`config.mk`:
```
export PLATFORM = asap7
export DESIGN_NAME = issue_hazard_ctrl
export DESIGN_NICKNAME = d
export VERILOG_FILES = /design/src/rtl/issue_hazard_ctrl.sv
export SDC_FILE = /design/constraint.sdc
export NUM_CORES = 1
export LEC_CHECK = 0
export BUFFER_PORTS_ARGS = -buffer_cell BUFx2_ASAP7_75t_R
export CAP_MARGIN = 20
export CORE_MARGIN = 1
export CORE_UTILIZATION = 57
export CORNER = TC
export DETAILED_ROUTE_END_ITERATION = 12
export PLACE_DENSITY = 0.87
export SYNTH_ARGS = -nofsm -noshare
export SYNTH_HDL_FRONTEND = slang
export SYNTH_SLANG_ARGS = --single-unit
export TNS_END_PERCENT = 10
```
`constraint.sdc`:
```
# times in ps, capacitances in fF
create_clock -name clk -period 550 [get_ports clk]
set_input_delay 82.5 -clock clk [delete_from_list [all_inputs] [get_ports clk]]
set_output_delay 82.5 -clock clk [all_outputs]
set_load 3 [all_outputs]
```
`src/rtl/issue_hazard_ctrl.sv`:
```
// In-order issue controller: holds back instructions whose sources are still in flight
// in the non-forwarding datapath, issuing NOP bubbles (32'h0) until the result lands.
//
// state | meaning
// IDLE  | nothing presented, scoreboard empty
// RUN   | issuing instructions without hazard
// STALL | presented instruction blocked by a RAW hazard, bubbles issued
// DRAIN | no instruction presented, in-flight writes still retiring
module issue_hazard_ctrl #(
  parameter int PIPE_DEPTH = 3,
  parameter int REG_AW     = 5,
  parameter int INSTR_W    = 32
) (
  input  logic               clk,
  input  logic               rst,
  input  logic [INSTR_W-1:0] instr_in,
  input  logic               instr_valid,
  output logic               instr_ready,
  output logic [INSTR_W-1:0] issue_instr,
  output logic               issue_valid,
  output logic [15:0]        stall_count,
  output logic               busy
);

  typedef enum logic [1:0] {IDLE, RUN, STALL, DRAIN} state_t;

  state_t state, state_nxt;

  logic [PIPE_DEPTH-1:0] sb_v;
  logic [REG_AW-1:0]     sb_rd [PIPE_DEPTH];

  logic [5:0]        opcode;
  logic [REG_AW-1:0] rd, rs, rt;
  logic              is_nop, r_type, writes;
  logic              rs_hit, rt_hit, hazard, accept, sb_empty;

  assign opcode = instr_in[INSTR_W-1 -: 6];
  assign rd     = instr_in[21 +: REG_AW];
  assign rs     = instr_in[16 +: REG_AW];
  assign rt     = instr_in[11 +: REG_AW];
  assign is_nop = (opcode == 6'd0);
  assign r_type = !opcode[3];
  assign writes = !is_nop && (rd != '0);

  // Every slot is compared, including the one about to shift out this cycle.
  always_comb begin
    rs_hit = 1'b0;
    rt_hit = 1'b0;
    for (int i = 0; i < PIPE_DEPTH; i++) begin
      if (sb_v[i] && (sb_rd[i] == rs)) rs_hit = 1'b1;
      if (sb_v[i] && (sb_rd[i] == rt)) rt_hit = 1'b1;
    end
  end

  assign hazard      = instr_valid && !is_nop &&
                       (((rs != '0) && rs_hit) || (r_type && (rt != '0) && rt_hit));
  assign instr_ready = !rst && !hazard;
  assign accept      = instr_valid && instr_ready;
  assign sb_empty    = (sb_v == '0);
  assign busy        = (state != IDLE);

  always_ff @(posedge clk) begin
    if (rst) begin
      sb_v <= '0;
      for (int i = 0; i < PIPE_DEPTH; i++) sb_rd[i] <= '0;
    end else begin
      sb_v     <= {sb_v[PIPE_DEPTH-2:0], accept && writes};
      sb_rd[0] <= rd;
      for (int i = 1; i < PIPE_DEPTH; i++) sb_rd[i] <= sb_rd[i-1];
    end
  end

  always_ff @(posedge clk) begin
    if (rst) begin
      issue_instr <= '0;
      issue_valid <= 1'b0;
      stall_count <= '0;
      state       <= IDLE;
    end else begin
      issue_instr <= accept ? instr_in : '0;
      issue_valid <= accept && !is_nop;
      if (hazard && (stall_count != 16'hFFFF)) stall_count <= stall_count + 16'd1;
      state       <= state_nxt;
    end
  end

  always_comb begin
    state_nxt = state;
    case (state)
      IDLE: begin
        if (instr_valid) state_nxt = hazard ? STALL : RUN;
      end
      RUN: begin
        if (hazard)            state_nxt = STALL;
        else if (!instr_valid) state_nxt = sb_empty ? IDLE : DRAIN;
      end
      STALL: begin
        if (!hazard && instr_valid) state_nxt = RUN;
        else if (!instr_valid)      state_nxt = sb_empty ? IDLE : DRAIN;
      end
      DRAIN: begin
        if (instr_valid)   state_nxt = hazard ? STALL : RUN;
        else if (sb_empty) state_nxt = IDLE;
      end
      default: state_nxt = IDLE;
    endcase
  end

endmodule
```
`asap7_excerpts/config.mk`:
```
# From asap7/config.mk (excerpt)
# A value set with ?= is a default, which the design's own settings replace.
export DONT_USE_CELLS          = *x1p*_ASAP7* *xp*_ASAP7*
export DONT_USE_CELLS          += SDF* ICG*
export IO_PLACER_H             ?= M4
export IO_PLACER_V             ?= M5
export PLACE_DENSITY ?= 0.60
export MIN_ROUTING_LAYER       ?= M2
export MIN_CLK_ROUTING_LAYER   ?= M4
export MAX_ROUTING_LAYER       ?= M7
```
`asap7_excerpts/tech.lef`:
```
# From asap7/lef/asap7_tech_1x_201209.lef (excerpt)
LAYER M2
  TYPE ROUTING ;
  DIRECTION HORIZONTAL ;
  WIDTH 0.018 ;
  PITCH 0.045 0.036 ;
END M2
LAYER M3
  TYPE ROUTING ;
  DIRECTION VERTICAL ;
  PITCH 0.036 ;
  WIDTH 0.018 ;
END M3
LAYER M4
  TYPE ROUTING ;
  DIRECTION HORIZONTAL ;
  PITCH 0.048 ;
  WIDTH 0.024 ;
END M4
LAYER M5
  TYPE ROUTING ;
  DIRECTION VERTICAL ;
  PITCH 0.048 ;
  WIDTH 0.024 ;
END M5
LAYER M6
  TYPE ROUTING ;
  DIRECTION HORIZONTAL ;
  PITCH 0.064 ;
  WIDTH 0.032 ;
END M6
LAYER M7
  TYPE ROUTING ;
  DIRECTION VERTICAL ;
  PITCH 0.064 ;
  WIDTH 0.032 ;
  TYPE ROUTING ;
  DIRECTION VERTICAL ;
END M7
# From asap7/lef/asap7sc7p5t_28_R_1x_220121a.lef (excerpt)
SITE asap7sc7p5t
  CLASS CORE ;
  SIZE 0.054 BY 0.270 ;
END asap7sc7p5t
```
`asap7_excerpts/setRC.tcl`:
```
# From asap7/setRC.tcl (excerpt)
# Resistance in kohm and capacitance in fF, per um of wire. Final timing uses extracted values instead.
set_layer_rc -layer M2 -resistance 4.62311E-02 -capacitance 1.84542E-01
set_layer_rc -layer M3 -resistance 3.63251E-02 -capacitance 1.53955E-01
set_layer_rc -layer M4 -resistance 2.03083E-02 -capacitance 1.89434E-01
set_layer_rc -layer M5 -resistance 1.93005E-02 -capacitance 1.71593E-01
set_layer_rc -layer M6 -resistance 1.18619E-02 -capacitance 1.76146E-01
set_layer_rc -layer M7 -resistance 1.25311E-02 -capacitance 1.47030E-01
set_wire_rc -signal -resistance 3.23151E-02 -capacitance 1.73323E-01
set_wire_rc -clock -resistance 5.13971E-02 -capacitance 1.44549E-01
```
`asap7_excerpts/cells.lib`:
```
/* An excerpt, not the whole library; the values are those that the flow read. It holds, for a
   selection of cell families, the type with the most instances after synthesis of the first run.
   Some cells of the worst setup path after layout of the first run are included. Delay tables are
   given for some arcs of that path. Further tables are examples, with their first few index points
   only. Units and nominal conditions, the same in each file, are given once. Other cells,
   attributes and tables are omitted. */
/* asap7/lib/NLDM/asap7sc7p5t_INVBUF_RVT_TT_nldm_220122.lib.gz */
library (asap7sc7p5t_INVBUF_RVT_TT_nldm_211120) {
  delay_model : table_lookup;
  capacitive_load_unit (1,ff);
  leakage_power_unit : "1pW";
  time_unit : "1ps";
  voltage_unit : "1V";
  nom_temperature : 25;
  nom_voltage : 0.7;
  operating_conditions (PVT_0P7V_25C) {
    process : 1;
    temperature : 25;
    voltage : 0.7;
  }
  lu_table_template (delay_template_7x7_x1) {
    variable_1 : input_net_transition;
    variable_2 : total_output_net_capacitance;
  }
  cell (BUFx2_ASAP7_75t_R) {
    area : 0.0729;
    pin (Y) {
      direction : output;
      function : "A";
      timing () {
        related_pin : "A";
        timing_sense : positive_unate;
        timing_type : combinational;
        cell_fall (delay_template_7x7_x1) {
          index_1 ("5, 10, 20, 40, 80, 160, 320");
          index_2 ("1.44, 2.88, 5.76, 11.52, 23.04, 46.08, 92.16");
          values ( \
            "18.469, 21.5177, 26.7805, 36.4587, 55.2937, 92.8053, 167.651", \
            "20.1543, 23.2247, 28.4881, 38.1668, 57.0363, 94.5265, 169.396", \
            "23.8343, 26.8191, 32.0155, 41.7962, 60.6564, 98.2173, 173.081", \
            "30.2713, 33.4216, 38.7057, 48.4234, 67.1997, 104.667, 179.54", \
            "39.1506, 42.5447, 48.1008, 57.9234, 76.8625, 114.324, 189.127", \
            "51.4428, 55.2048, 61.1634, 71.2342, 90.1515, 127.804, 202.553", \
            "67.8243, 72.1925, 78.8022, 89.4095, 108.375, 145.638, 220.33" \
          );
        }
      }
    }
    pin (A) {
      direction : input;
      capacitance : 0.534279;
      rise_capacitance : 0.534279;
      fall_capacitance : 0.53423;
    }
  }
  cell (INVx1_ASAP7_75t_R) {
    area : 0.04374;
    leakage_power () {
      value : 51.1588;
    }
    pin (Y) {
      direction : output;
      function : "!A";
    }
    pin (A) {
      direction : input;
      capacitance : 0.619928;
      rise_capacitance : 0.619928;
      fall_capacitance : 0.619647;
    }
  }
}
/* asap7/lib/NLDM/asap7sc7p5t_SEQ_RVT_TT_nldm_220123.lib */
library (asap7sc7p5t_SEQ_RVT_TT_nldm_220123) {
  lu_table_template (delay_template_7x7) {
    variable_1 : input_net_transition;
    variable_2 : total_output_net_capacitance;
  }
  power_lut_template (passive_power_template_7x1) {
    variable_1 : input_transition_time;
  }
  cell (DFFHQNx1_ASAP7_75t_R) {
    area : 0.2916;
    leakage_power () {
      value : 229.737;
    }
    pin (QN) {
      direction : output;
      function : "IQN";
      timing () {
        related_pin : "CLK";
        timing_sense : non_unate;
        timing_type : rising_edge;
        cell_rise (delay_template_7x7) {
          index_1 ("5, 10, 20, 40, 80, 160, 320");
          index_2 ("0.72, 1.44, 2.88, 5.76, 11.52, 23.04, 46.08");
          values ( \
            "46.8856, 51.7585, 59.6949, 73.0025, 96.6372, 142.289, 233.065", \
            "48.6113, 53.4897, 61.4278, 74.7336, 98.3684, 144.016, 234.801", \
            "51.8696, 56.7494, 64.6866, 77.9935, 101.628, 147.28, 238.056", \
            "57.2704, 62.1524, 70.0953, 83.3979, 107.046, 152.682, 243.462", \
            "64.7174, 69.5804, 77.5282, 90.8352, 114.478, 160.117, 250.894", \
            "74.8327, 79.7006, 87.6505, 100.964, 124.6, 170.263, 261.046", \
            "88.0252, 92.9301, 100.866, 114.184, 137.832, 183.475, 274.383" \
          );
        }
      }
    }
    pin (CLK) {
      direction : input;
      capacitance : 0.474736;
      rise_capacitance : 0.474467;
      fall_capacitance : 0.474736;
      internal_power () {
        when : "(!D * !QN)";
        fall_power (passive_power_template_7x1) {
          index_1 ("5, 10, 20");
          values ( \
            "0.573837, 0.570405, 0.564506" \
          );
        }
      }
    }
    pin (D) {
      direction : input;
      capacitance : 0.558822;
      rise_capacitance : 0.558822;
      fall_capacitance : 0.555706;
    }
    ff (IQN,IQNN) {
      clocked_on : "CLK";
      next_state : "!D";
    }
  }
}
/* asap7/lib/NLDM/asap7sc7p5t_SIMPLE_RVT_TT_nldm_211120.lib.gz */
library (asap7sc7p5t_SIMPLE_RVT_TT_nldm_211120) {
  lu_table_template (delay_template_7x7_x1) {
    variable_1 : input_net_transition;
    variable_2 : total_output_net_capacitance;
  }
  cell (AND2x2_ASAP7_75t_R) {
    area : 0.08748;
    leakage_power () {
      value : 149.786;
    }
    pin (Y) {
      direction : output;
      function : "(A * B)";
    }
    pin (A) {
      direction : input;
      capacitance : 0.483326;
      rise_capacitance : 0.483326;
      fall_capacitance : 0.470103;
    }
    pin (B) {
      direction : input;
      capacitance : 0.526322;
      rise_capacitance : 0.526025;
      fall_capacitance : 0.526322;
    }
  }
  cell (NOR2x1_ASAP7_75t_R) {
    area : 0.08748;
    leakage_power () {
      value : 82.0628;
    }
    pin (Y) {
      direction : output;
      function : "(!A * !B)";
      timing () {
        related_pin : "B";
        timing_sense : negative_unate;
        timing_type : combinational;
        cell_fall (delay_template_7x7_x1) {
          index_1 ("5, 10, 20, 40, 80, 160, 320");
          index_2 ("0.72, 1.44, 2.88, 5.76, 11.52, 23.04, 46.08");
          values ( \
            "7.43746, 9.9339, 14.7059, 24.0768, 42.7838, 80.1094, 154.764", \
            "9.06089, 11.5417, 16.4448, 25.7787, 44.5342, 81.8424, 156.466", \
            "11.6821, 14.8341, 19.867, 29.299, 48.0189, 85.2409, 159.968", \
            "15.2783, 19.5744, 26.2043, 36.3938, 55.0684, 92.5107, 166.811", \
            "20.1884, 25.9605, 35.1044, 48.7026, 69.7167, 107.044, 181.205", \
            "26.9752, 34.8514, 47.2917, 66.0905, 94.0984, 135.964, 210.14", \
            "36.3657, 47.0843, 63.6853, 89.4632, 127.108, 184.665, 268.804" \
          );
        }
      }
    }
    pin (A) {
      direction : input;
      capacitance : 1.00136;
      rise_capacitance : 0.963743;
      fall_capacitance : 1.00136;
    }
    pin (B) {
      direction : input;
      capacitance : 1.01718;
      rise_capacitance : 1.01718;
      fall_capacitance : 1.01471;
    }
  }
}
```
# [Word-level counts from Yosys, hierarchy flattened]
# Memories as Yosys holds them, arrays and structs flattened.
# Index checks and enable logic that the tools add are counted.
[word_totals] regBits=54 ram_bits=15 out_inout_bits=51 n_memories=1
[op_classes] addsub=1 n_eq_ne=12 muxes=21 bitwise_logic=4 n_reduce_logical=32
[mem_list] memory="sb_rd" depth=3 word_bits=5 read_ports=3 rd_clocked_by_memory_dff=0 wr=3 line="30" text="logic [REG_AW-1:0] sb_rd [PIPE_DEPTH];"
[ops] op="5-bit equality test" count=6
[ops] op="1-bit logical AND" count=18
[ops] op="16-bit by 1-bit adder with 16-bit output (second input constant)" count=1
[ops] op="2-bit two-way mux" count=8
[ops] op="16-bit inequality test (second input constant)" count=1
[ops] op="5-bit two-way mux" count=3
[ops] op="5-bit nonzero test" count=3
[ops] op="1-bit two-way mux" count=9
[ops] op="2-bit one-hot mux with 4 select lines" count=1
[ops] op="6-bit zero test" count=1
[ops] op="2-bit equality test (second input constant)" count=2
[ops] op="1-bit zero test" count=4
[ops] op="3-bit zero test" count=1
[ops] op="3-bit inequality test (second input constant)" count=1
[ops] op="1-bit bitwise OR" count=3
[ops] op="2-bit by 1-bit equality test with 1-bit output (second input constant)" count=1
[ops] op="2-bit zero test" count=1
[ops] op="2-bit inequality test (second input constant)" count=1
[ops] op="2-bit AND reduction" count=1
[ops] op="2-bit nonzero test" count=1
[ops] op="2-bit OR reduction" count=1
[ops] op="1-bit logical OR" count=1
[ops] op="1-bit inverter" count=1

# [Logic depth before layout (Yosys ltp)]
# Gate-level depths: netlist of the first run.
[depth] depth_word=13 mapped_depth=9 depth_no_buf=7

# [Least setup slack after synthesis of the first run]
# OpenSTA, ideal clock, no wires.
[synth_path] path_kind="reg-to-reg" from="register stall_count[4]" to="register stall_count[1]" setup_time_ps=20.3 t_arrival_ps=332.9 required_ps=529.7 path_slack_ps=196.9 stages_incl_launch_ff=10 path_buffers=2 synth_period_minus_slack_ps=353.1 cell_sequence="DFFHQNx1 -> OR3x1 -> OR3x1 -> BUFx6f -> OR4x1 -> OR2x2 -> OA211x2 -> BUFx6f -> NAND3x1 -> AND3x2"
[synth_via] elab_chain_len=2
[synth_rtl] element="start, declared" line="21" text="output logic [15:0] stall_count,"
[synth_rtl] element="start signal, assigned" line="82" text="if (hazard && (stall_count != 16'hFFFF)) stall_count <= stall_count + 16'd1;"
[synth_rtl] element="16-bit inequality test" line="82"
[synth_rtl] element="1-bit logical AND" line="82"
# No other way between the ends.
# A chain may end at the register's enable or synchronous reset.

# [Cells and area after synthesis of the first run, for the excerpt's cell types]
[synth_cell_usage] cell_type="DFFHQNx1" count=69 area_um2=20.120
[synth_cell_usage] cell_type="INVx1" count=57 area_um2=2.493
[synth_cell_usage] cell_type="AND2x2" count=40 area_um2=3.499
[synth_cell_usage] cell_type="NOR2x1" count=25 area_um2=2.187
[synth_cell_usage] cell_type="BUFx2" count=5 area_um2=0.364
[synth_cell_usage] cell_type="types not in the excerpt (23)" count=110 area_um2=13.137
[synth_cell_usage] cell_type="all cells" count=306 area_um2=41.801

# [Cell delays on the worst setup path of the routed design of the first run]
# Loads are pin plus wire capacitance. Wire resistance can move a delay away from a plain table lookup.
[layout_launch] path_kind="reg-to-output" launch_clock_arrival_ps=63.8
[layout_path_arcs] cell_type="DFFHQNx1" pins="CLK->QN" edge_in_out="rise->rise" wire_delay_in_ps=0.0 input_slew_ps=37.3 load_cap_fF=3.22 arc_delay_ps=70.8
[layout_path_arcs] cell_type="XNOR2x2" pins="A->Y" edge_in_out="rise->fall" wire_delay_in_ps=0.3 input_slew_ps=40.5 load_cap_fF=1.28 arc_delay_ps=42.8
[layout_path_arcs] cell_type="NOR2x1" pins="B->Y" edge_in_out="fall->rise" wire_delay_in_ps=0.1 input_slew_ps=11.6 load_cap_fF=0.91 arc_delay_ps=10.9
[layout_path_arcs] cell_type="AND5x1" pins="E->Y" edge_in_out="rise->rise" wire_delay_in_ps=0.1 input_slew_ps=17.7 load_cap_fF=0.60 arc_delay_ps=41.8
[layout_path_arcs] cell_type="OA211x2" pins="A1->Y" edge_in_out="rise->rise" wire_delay_in_ps=0.1 input_slew_ps=15.5 load_cap_fF=1.96 arc_delay_ps=30.5
[layout_path_arcs] cell_type="OA21x2" pins="A1->Y" edge_in_out="rise->rise" wire_delay_in_ps=0.4 input_slew_ps=16.8 load_cap_fF=6.04 arc_delay_ps=35.1
[layout_path_arcs] cell_type="NOR2x1" pins="B->Y" edge_in_out="rise->fall" wire_delay_in_ps=0.6 input_slew_ps=32.6 load_cap_fF=2.06 arc_delay_ps=20.4
[layout_path_arcs] cell_type="BUFx2" pins="A->Y" edge_in_out="fall->fall" wire_delay_in_ps=0.1 input_slew_ps=38.8 load_cap_fF=3.21 arc_delay_ps=33.5
[layout_capture] t_arrival_ps=351.6 required_ps=467.5 path_slack_ps=115.9

==> qor.csv, run 1 <==
stage,metric,value,unit
run_status,status,"finished, final reports clean",
synth,number of distinct library cells after synthesis,28,
grt,vias in the first global route,2705,
worst_setup_path,crit path launch type,register,
detailed_routing,Vias/cell,5.86,
clocking,Clock Latency Late Sink,64,ps
sta,setup ws final,116,ps
grt,grt ovf,0,
worst_setup_path,Max Fanout on Critical Path,6,
detailed_routing,1st-pass router iterations,3,
synth,synthesized flop and latch total,69,
clocking,clock buffer depth,2,
worst_setup_path,CP startpoint,sb_rd[0][5]$_SDFF_PP0_,
clocking,Clock Tree Root,BUFx2,
final_layout,nets,429,
clocking,# hold bufs at CTS,0,
worst_setup_path,CP endpoint kind,primary output,
detailed_routing,post-route ant nets,0,
clocking,CTS Buf Count,9,
synth,mapped cell area,41.8,sq um
sta,Max Slew Vio Count,0,
sta,Fin Clk Skew,6.35,ps
clocking,"Reg clk slew, reported paths",37,ps
final_layout,filler instances,378,
placed_design,Post-Place Cells,445,
floorplan,Site Rows,31,
sta,Slew headroom,0.590,
sta,min cycle time layout,434,ps
final_layout,Sequential Area,20.1,sq um
final_layout,area of the multi-input gates,18.3,sq um
pwr,Leakage Power,45.4,nW
pwr,Clk pwr share,0.390,
detailed_routing,Iter 0 DRT Violations,67,
placed_design,DP Worst Slack,151,ps
synth,simple-gate portion of the synthesized area,0.240,
final_layout,share of layout cells above drive strength 1,0.479,
grt,first-pass GRT wire length,1150,um
sta,Max Clk Rate,2.30,GHz
final_layout,Area growth syn-to-layout,22.2,%
synth,"Top FF cell, synth",DFFHQNx1,
final_layout,final core occ,0.715,
worst_setup_path,worst path required time,468,ps
sta,setup_tns,0,ps
synth,Synth Warn #,2,
worst_hold_path,worst hold start,instr_in[0],
final_layout,"commonest non-fill, non-tap cell in the layout",BUFx2,
clocking,CTS tree,done,
clocking,H-tree levels,3,
pwr,switching power,71.7,uW
synth,Syn Nets,341,
synth,Mapped Cells,306,
detailed_routing,drt drc,0,
synth,compound-gate portion of the synthesized area,0.0862,
detailed_routing,final wirelength,704,um
worst_hold_path,worst hold path type,in -> reg,
placed_design,dpl cell area,49.0,sq um
worst_setup_path,Setup CP Type,reg -> out,
synth,Mapped Avg Cell Area,0.137,sq um
synth,fraction of the mapped netlist area in adder cells,0,
sta,worst-margin pin slew,131,ps
placed_design,RePlAce Congestion,0.606,
pwr,Flop pwr share,0.502,
sta,endpoints failing hold,0,
sta,# setup viols final,0,
sta,final worst path period share,0.789,
final_layout,Finished Layout Cells,461,
pwr,PD cells,6030,mW/mm^2
grt,Tot GR Track Use,0.0807,
placed_design,PortBufs,85,
placed_design,DP Wirelength,573,um
final_layout,antenna cells,0,
floorplan,initial core utilization,0.585,
sta,RSZ-0062 raised after global routing,false,
pwr,total power,308,uW
clocking,clk sinks,69,
sta,final hold slack,31.4,ps
final_layout,most frequent cells in the layout,"94 x BUFx2, 69 x DFFHQNx1, 57 x INVx1",
synth,xor-xnor portion of the synthesized cell area,0.111,
detailed_routing,Vias,2703,
pwr,worst vdd ir,0.00197,V
synth,"Seq/Total Area, Yosys",0.481,
grt,largest net degree at the start of global routing,22,
floorplan,Die Span X,10.6,um
worst_setup_path,worst reg2reg path startpoint,stall_count[2]$_SDFFE_PP0P_,
synth,largest family of logic cells by synthesized area,simple AND/OR/NAND/NOR gates,
worst_setup_path,crit path DAT,352,ps
floorplan,Placeable Area,71.4,sq um
floorplan,boundary pin count,86,
floorplan,die height,10.6,um
clocking,CTS resizes,0,
floorplan,Die ar.,112,sq um
pwr,Sw Ratio,0.233,
detailed_routing,post-DR wirelength/cell,1.53,um
synth,"Async S/R FF share, synth",0,
pwr,cell internal pwr,236,uW
final_layout,post-route cell area,51.1,sq um
clocking,setup bufs post-CTS,0,
run,Max Cap Viol,0,
pwr,combinational share of power,0.108,
flip-flops by register name, indices dropped and copies added (netlist names):
signal       count
sb_v             3
sb_rd           15
issue_instr     32
issue_valid      1
stall_count     16
state            2
worst max-delay path, cell delays in order, from the launching register on:
cell      delay, ps
DFFHQNx1         71
XNOR2x2          43
NOR2x1           11
AND5x1           42
OA211x2          31
OA21x2           35
NOR2x1           20
BUFx2            34
synth_stat cells, types with 6 or more instances:
cell type  instances  share of area
AND2x2            40          0.084
AND3x1             7          0.015
AND4x1             6          0.015
AO21x1            14          0.029
DFFHQNx1          69           0.48
INVx1             57          0.060
NOR2x1            25          0.052
OA211x2            6          0.017
OA21x2             7          0.017
OR3x1              6          0.013
XOR2x2            24          0.092
power by group through the flow:
stage                     sequential, mW  combinational [mW]  clock [mW]
after floorplan                    0.161              0.0225           0
after detailed placement           0.161              0.0335           0
after global placement             0.161              0.0331           0
after CTS                          0.155              0.0336       0.121
final                              0.155              0.0334       0.120
after global routing               0.155              0.0348       0.126
path summary, 6_finish.rpt:
check,depth (start not counted),end,slack (ps)
hold / removal,2,issue_instr[0]$_SDFF_PP0_,31
setup / recovery,7,instr_ready,116
setup reg to reg,7,stall_count[3]$_SDFFE_PP0P_,148
hold reg to reg,1,stall_count[2]$_SDFFE_PP0P_,55
metal layers:
metal / vias to the layer above / global-route usage / wire length [um]
M7: - / 0 / 0
M6: 0 / 0 / 0
M5: 0 / 0.0350 / 38
M1: 1129 / - / -
M3: 147 / 0.154 / 327
M4: 48 / 0.0471 / 87
M2: 1379 / 0.161 / 251
layout make-up:
| cell class | instances | share of cell area |
|---|---|---|
| clock inverters | 2 | 0.00342 |
| repair buffers | 86 | 0.123 |
| flip-flops and latches | 69 | 0.394 |
| clock buffers | 14 | 0.0374 |
| well taps | 62 | 0.0354 |
| multi-input cells | 171 | 0.358 |
| inverters | 57 | 0.0488 |
logic make-up after synthesis:
| group | Yosys count |
|---|---|
| AOI/OAI and AO/OA | 35 |
| xor gates and xnor gates | 29 |
| DFF | 69 |
| and+or+nand+nor | 107 |
| buffers and inverters | 66 |
No activity file was read; power rests on OpenSTA's default activity.
==> inputs of run 2 (changes only) <==
--- a/config.mk
+++ b/config.mk
@@ -8,10 +8,10 @@
 export BUFFER_PORTS_ARGS = -buffer_cell BUFx2_ASAP7_75t_R
 export CAP_MARGIN = 20
 export CORE_MARGIN = 1
-export CORE_UTILIZATION = 57
+export CORE_UTILIZATION = 53
 export CORNER = TC
 export DETAILED_ROUTE_END_ITERATION = 12
-export PLACE_DENSITY = 0.87
+export PLACE_DENSITY = 0.82
 export SYNTH_ARGS = -nofsm -noshare
 export SYNTH_HDL_FRONTEND = slang
 export SYNTH_SLANG_ARGS = --single-unit
==> constraint.sdc (replaced) <==
# times in ps, capacitances in fF
create_clock -name clk -period 425 [get_ports clk]
set_input_delay 63.75 -clock clk [delete_from_list [all_inputs] [get_ports clk]]
set_output_delay 63.75 -clock clk [all_outputs]
set_load 3 [all_outputs]
==> run 2 against run 1 <==
Critical path depth stayed put. Sequential power is 29% higher. Final area is 1.3% higher. Utilization is 3.5 points lower. Via count is 0.67% higher. Die area is 6.1% higher. First-iteration DRC count is 66% lower. Combinational power is 31% higher. Clock power is 32% higher. Worst setup slack worse by 100 ps.
==> qor.csv, run 2 (synthesis gave the netlist of run 1 again) <==
stage,metric,value,unit
run_status,status,"finished, final reports clean",
worst_setup_path,CP max-delay cell,DFFHQNx1,
final_layout,most frequent cells in the layout,"93 x BUFx2, 69 x DFFHQNx1, 57 x INVx1",
final_layout,top flop regs,"issue_instr (32), stall_count (16), sb_rd (15)",
sta,min cycle time layout,414,ps
detailed_routing,Vias,2721,
worst_setup_path,worst path cell trace,"XOR2x2, AND4x1, AO22x1, OA211x2, OA21x2, NOR2x1, BUFx3",
clocking,H-tree levels,3,
final_layout,nets,433,
clocking,clock buffer depth,2,
grt,vias in the first global route,2723,
final_layout,share of layout cells above drive strength 1,0.484,
floorplan,Die ar.,118,sq um
sta,Fin Clk Skew,7.25,ps
detailed_routing,Vias/cell,5.83,
pwr,PD cells,7760,mW/mm^2
clocking,"Reg clk slew, reported paths",39,ps
sta,worst-margin pin slew,131,ps
floorplan,Placeable Area,76.0,sq um
grt,Tot GR Track Use,0.0776,
placed_design,DP Worst Slack,35.6,ps
worst_setup_path,CP endpoint kind,primary output,
placed_design,RePlAce Congestion,0.565,
sta,# setup viols final,0,
final_layout,Area growth syn-to-layout,23.8,%
worst_setup_path,crit path launch type,register,
worst_setup_path,crit path DAT,350,ps
worst_hold_path,worst hold path type,in -> reg,
floorplan,boundary pin count,86,
clocking,# hold bufs at CTS,0,
placed_design,DP Wirelength,573,um
sta,RSZ-0062 raised after global routing,false,
detailed_routing,post-DR wirelength/cell,1.54,um
worst_setup_path,Setup CP Type,reg -> out,
sta,Max Clk Rate,2.42,GHz
worst_setup_path,CP max stage delay,71,ps
sta,Max Slew Vio Count,0,
detailed_routing,final wirelength,721,um
clocking,CTS Buf Count,9,
grt,first-pass GRT wire length,1180,um
sta,final worst path period share,0.973,
worst_setup_path,worst path required time,361,ps
clocking,clk sinks,69,
sta,endpoints failing hold,0,
worst_setup_path,Buf/Inv on CP,1,
floorplan,Die Span X,10.9,um
detailed_routing,Iter 0 DRT Violations,23,
final_layout,max reg flops,32,
clocking,Clock Tree Root,BUFx2,
worst_setup_path,"reg-to-reg slack, setup",31,ps
final_layout,final core occ,0.680,
final_layout,most flop-heavy register,issue_instr,
worst_setup_path,CP top delay family,compound AO/OA/AOI/OAI gates,
clocking,CTS tree,done,
detailed_routing,drt drc,0,
final_layout,"commonest non-fill, non-tap cell in the layout",BUFx2,
detailed_routing,post-route ant nets,0,
detailed_routing,1st-pass router iterations,2,
run,Max Cap Viol,0,
placed_design,PortBufs,85,
grt,grt ovf,0,
sta,final hold slack,10.2,ps
pwr,worst vdd ir,0.00272,V
pwr,Leakage Power,46.1,nW
final_layout,antenna cells,0,
sta,Slew headroom,0.591,
worst_setup_path,Max Fanout on Critical Path,6,
floorplan,initial core utilization,0.550,
floorplan,Site Rows,32,
clocking,Clock Latency Late Sink,66,ps
sta,setup_tns,0,ps
grt,largest net degree at the start of global routing,33,
sta,setup ws final,11.4,ps
floorplan,die height,10.9,um
## run 2: cell count changes in the layout (fill, tap and decap cells not counted)
cell and delta:
BUFx10 -3, BUFx2 -1, BUFx24 +1, BUFx3 +5, CKINVDCx5p33 +1, INVx3 +1
## run 2: layout make-up
type	instances	area, sq um
clock buffer	12	1.74
clock inverter	4	0.569
fill	419	24.3
inverter	57	2.49
multi-input combinational	171	18.3
sequential	69	20.1
tap	64	1.87
timing repair buffer	90	6.65
## run 2: worst paths after layout
kind / startpoint / end / depth (start not counted)
worst min register to register: sb_rd[0][6]$_SDFF_PP0_ / sb_rd[0][11]$_SDFF_PP0_ / 1
worst min-delay path: instr_in[0] / issue_instr[0]$_SDFF_PP0_ / 2
worst max-delay path: sb_rd[0][3]$_SDFF_PP0_ / instr_ready / 7
worst max register to register: stall_count[7]$_SDFFE_PP0P_ / stall_count[1]$_SDFFE_PP0P_ / 7
## run 2: power by group
part | switching [mW] | leakage [nW] | internal, mW
Combinational | 0.0197 | 27.9 | 0.0240
Sequential | 0.00376 | 15.4 | 0.196
Clock | 0.0751 | 2.78 | 0.0827
Total | 0.0986 | 46.1 | 0.303
## run 2: repair_timing
action                                  4_1_cts  5_1_grt
endpoints found under the setup margin        0        1
setup buffers                                 0        3
gates resized for setup                       0        1
endpoints found under the hold margin         0        0
## run 2: metal layers
| metal | track usage | vias up | wire length (um) |
|---|---|---|---|
| M1 | - | 1137 | - |
| M2 | 0.154 | 1368 | 273 |
| M3 | 0.151 | 170 | 333 |
| M4 | 0.0405 | 46 | 80 |
| M5 | 0.0365 | 0 | 33 |
| M6 | 0 | 0 | 0 |
| M7 | 0 | - | 0 |
## run 2: through the flow
stage | std cells | power (mW) | cell area [sq um]
6_report | 467 | 0.401 | 51.7
5_1_grt | 467 | 0.411 | 51.7
4_1_cts | 464 | 0.402 | 51.5
3_5_place_dp | 448 | 0.252 | 49.1
3_3_place_gp | 448 | 0.251 | 49.1
2_1_floorplan | 306 | 0.237 | 41.8
==> inputs of run 3 (changes only) <==
==> config.mk (replaced) <==
export PLATFORM = asap7
export DESIGN_NAME = issue_hazard_ctrl
export DESIGN_NICKNAME = d
export VERILOG_FILES = /design/src/rtl/issue_hazard_ctrl.sv
export SDC_FILE = /design/constraint.sdc
export NUM_CORES = 1
export LEC_CHECK = 0
export CAP_MARGIN = 20
export CORE_MARGIN = 1
export CORE_UTILIZATION = 60
export CORNER = TC
export DETAILED_ROUTE_END_ITERATION = 12
export DONT_BUFFER_PORTS = 1
export PLACE_DENSITY = 0.79
export SYNTH_ARGS = -nofsm -noshare
export SYNTH_HDL_FRONTEND = slang
export SYNTH_SLANG_ARGS = --single-unit
export TNS_END_PERCENT = 10
==> run 3 against run 2 <==
Clock skew shrank 0.40 ps. Worst setup slack gained 16 ps. Critical endpoint is now stall_count[1]$_SDFFE_PP0P_. Largest cell class unchanged. Sequential share of layout area grew 3.2 points.
==> qor.csv, run 3 (synthesis gave the netlist of run 1 again) <==
stage,metric,value,unit
clocking,"Reg clk slew, reported paths",39,ps
clocking,Clock Latency Late Sink,64,ps
final_layout,"commonest non-fill, non-tap cell in the layout",DFFHQNx1,
detailed_routing,Vias/cell,6.25,
run_status,status,"finished, final reports clean",
worst_setup_path,worst path required time,476,ps
final_layout,Area growth syn-to-layout,14.4,%
sta,setup_tns,0,ps
grt,grt ovf,0,
final_layout,antenna cells,0,
placed_design,PortBufs,0,
sta,worst-margin pin slew,125,ps
worst_setup_path,most frequent cell on the critical path,OR2x2,
worst_setup_path,worst path cell trace,"OR5x1, OR2x2, OR4x1, OR2x2, OA211x2, NAND3x1, AND3x2",
floorplan,boundary pin count,86,
worst_hold_path,worst hold path type,in -> reg,
sta,setup ws final,27.1,ps
grt,Tot GR Track Use,0.0827,
sta,# setup viols final,0,
worst_setup_path,Critical Path Sink,stall_count[1]$_SDFFE_PP0P_,
floorplan,Die Span X,10.3,um
worst_hold_path,worst hold start,rst,
sta,Slew headroom,0.611,
sta,Max Clk Rate,2.51,GHz
worst_setup_path,CP max stage delay,75,ps
final_layout,max reg flops,32,
final_layout,filler instances,318,
clocking,CTS tree,done,
final_layout,Finished Layout Cells,409,
placed_design,DP Worst Slack,37.9,ps
detailed_routing,post-route ant nets,0,
grt,first-pass GRT wire length,1140,um
clocking,clock buffer depth,2,
grt,largest net degree at the start of global routing,22,
sta,final worst path period share,0.936,
placed_design,dpl cell area,42.9,sq um
placed_design,RePlAce Congestion,0.581,
sta,RSZ-0062 raised after global routing,false,
floorplan,Placeable Area,67.4,sq um
final_layout,top flop regs,"issue_instr (32), stall_count (16), sb_rd (15)",
worst_setup_path,crit path DAT,448,ps
sta,Fin Clk Skew,6.85,ps
worst_setup_path,CP max-delay cell,DFFHQNx1,
worst_setup_path,CP startpoint,stall_count[7]$_SDFFE_PP0P_,
clocking,clk sinks,69,
final_layout,nets,379,
floorplan,initial core utilization,0.621,
clocking,CTS Buf Count,9,
sta,min cycle time layout,398,ps
worst_setup_path,Setup CP Type,reg -> reg,
clocking,Clock Tree Root,BUFx2,
worst_setup_path,r2r worst-path depth,7,
worst_setup_path,"reg-to-reg slack, setup",27,ps
worst_setup_path,crit path launch type,register,
pwr,worst vdd ir,0.00255,V
detailed_routing,1st-pass router iterations,3,
final_layout,most flop-heavy register,issue_instr,
final_layout,post-route cell area,47.8,sq um
sta,endpoints failing hold,0,
worst_setup_path,Max Fanout on Critical Path,21,
run,Max Cap Viol,0,
detailed_routing,final wirelength,710,um
clocking,H-tree levels,3,
detailed_routing,Vias,2555,
floorplan,Site Rows,30,
final_layout,most frequent cells in the layout,"69 x DFFHQNx1, 57 x INVx1, 43 x BUFx2",
detailed_routing,post-DR wirelength/cell,1.74,um
clocking,setup bufs post-CTS,0,
worst_setup_path,r2r endpoint,stall_count[1]$_SDFFE_PP0P_,
floorplan,Die ar.,107,sq um
pwr,Leakage Power,40.3,nW
worst_setup_path,CP endpoint kind,register,
final_layout,share of layout cells above drive strength 1,0.404,
pwr,PD cells,8400,mW/mm^2
detailed_routing,drt drc,0,
placed_design,DP Wirelength,521,um
placed_design,Post-Place Cells,359,
floorplan,die height,10.3,um
worst_setup_path,worst reg2reg path startpoint,stall_count[7]$_SDFFE_PP0P_,
grt,vias in the first global route,2509,
sta,Max Slew Vio Count,0,
detailed_routing,Iter 0 DRT Violations,24,
-- run 3: cell type report --
cell class / instances / area, sq um / area share
flip-flops and latches: 69 / 20.1 / 0.421
multi-input cells: 171 / 18.3 / 0.383
repair buffers: 36 / 2.71 / 0.0567
inverters: 57 / 2.49 / 0.0521
clock buffers: 13 / 1.94 / 0.0405
well taps: 60 / 1.75 / 0.0366
clock inverters: 3 / 0.510 / 0.0107
-- run 3: routing by layer --
metal / wire length (um) / share of wire / track usage
M7: 0 / 0 / 0
M6: 0 / 0 / 0
M5: 43 / 0.061 / 0.0379
M4: 92 / 0.13 / 0.0439
M3: 327 / 0.46 / 0.162
M2: 246 / 0.35 / 0.162
-- run 3: how the worst min path moves through the flow --
stage	cells after the start	slack, ps	end
global route	2	2	stall_count[13]$_SDFFE_PP0P_
floorplan	1	55	stall_count[2]$_SDFFE_PP0P_
finish	2	6	stall_count[13]$_SDFFE_PP0P_
global placement	1	57	stall_count[2]$_SDFFE_PP0P_
CTS	2	5	stall_count[13]$_SDFFE_PP0P_
detailed placement	1	57	stall_count[2]$_SDFFE_PP0P_
-- run 3: repair_timing --
item	4_1_cts	5_1_grt
gates resized for setup	0	0
endpoints found under the hold margin	53	0
hold buffers	34	0
-- run 3: critical path: cells and delay by family, from the launching register on --
family,cells,cell delay [ps]
AOI/OAI and AO/OA,1,67
DFF,1,75
and+or+nand+nor,6,236
-- run 3: power by group --
group / internal, mW / switching [mW] / total [mW]
registers: 0.196 / 0.00393 / 0.200
logic: 0.0202 / 0.0152 / 0.0355
clock network: 0.0917 / 0.0746 / 0.166
total: 0.308 / 0.0937 / 0.402
-- run 3: through the flow --
| stage | hold slack (ps) | power (mW) | utilization |
|---|---|---|---|
| 5_1_grt | 2.42 | 0.411 | 0.710 |
| 4_1_cts | 4.64 | 0.403 | 0.710 |
| 2_1_floorplan | 54.6 | 0.237 | - |
| 6_report | 6.10 | 0.402 | 0.710 |
| 3_3_place_gp | 57.3 | 0.238 | 0.637 |
| 3_5_place_dp | 57.2 | 0.238 | 0.637 |
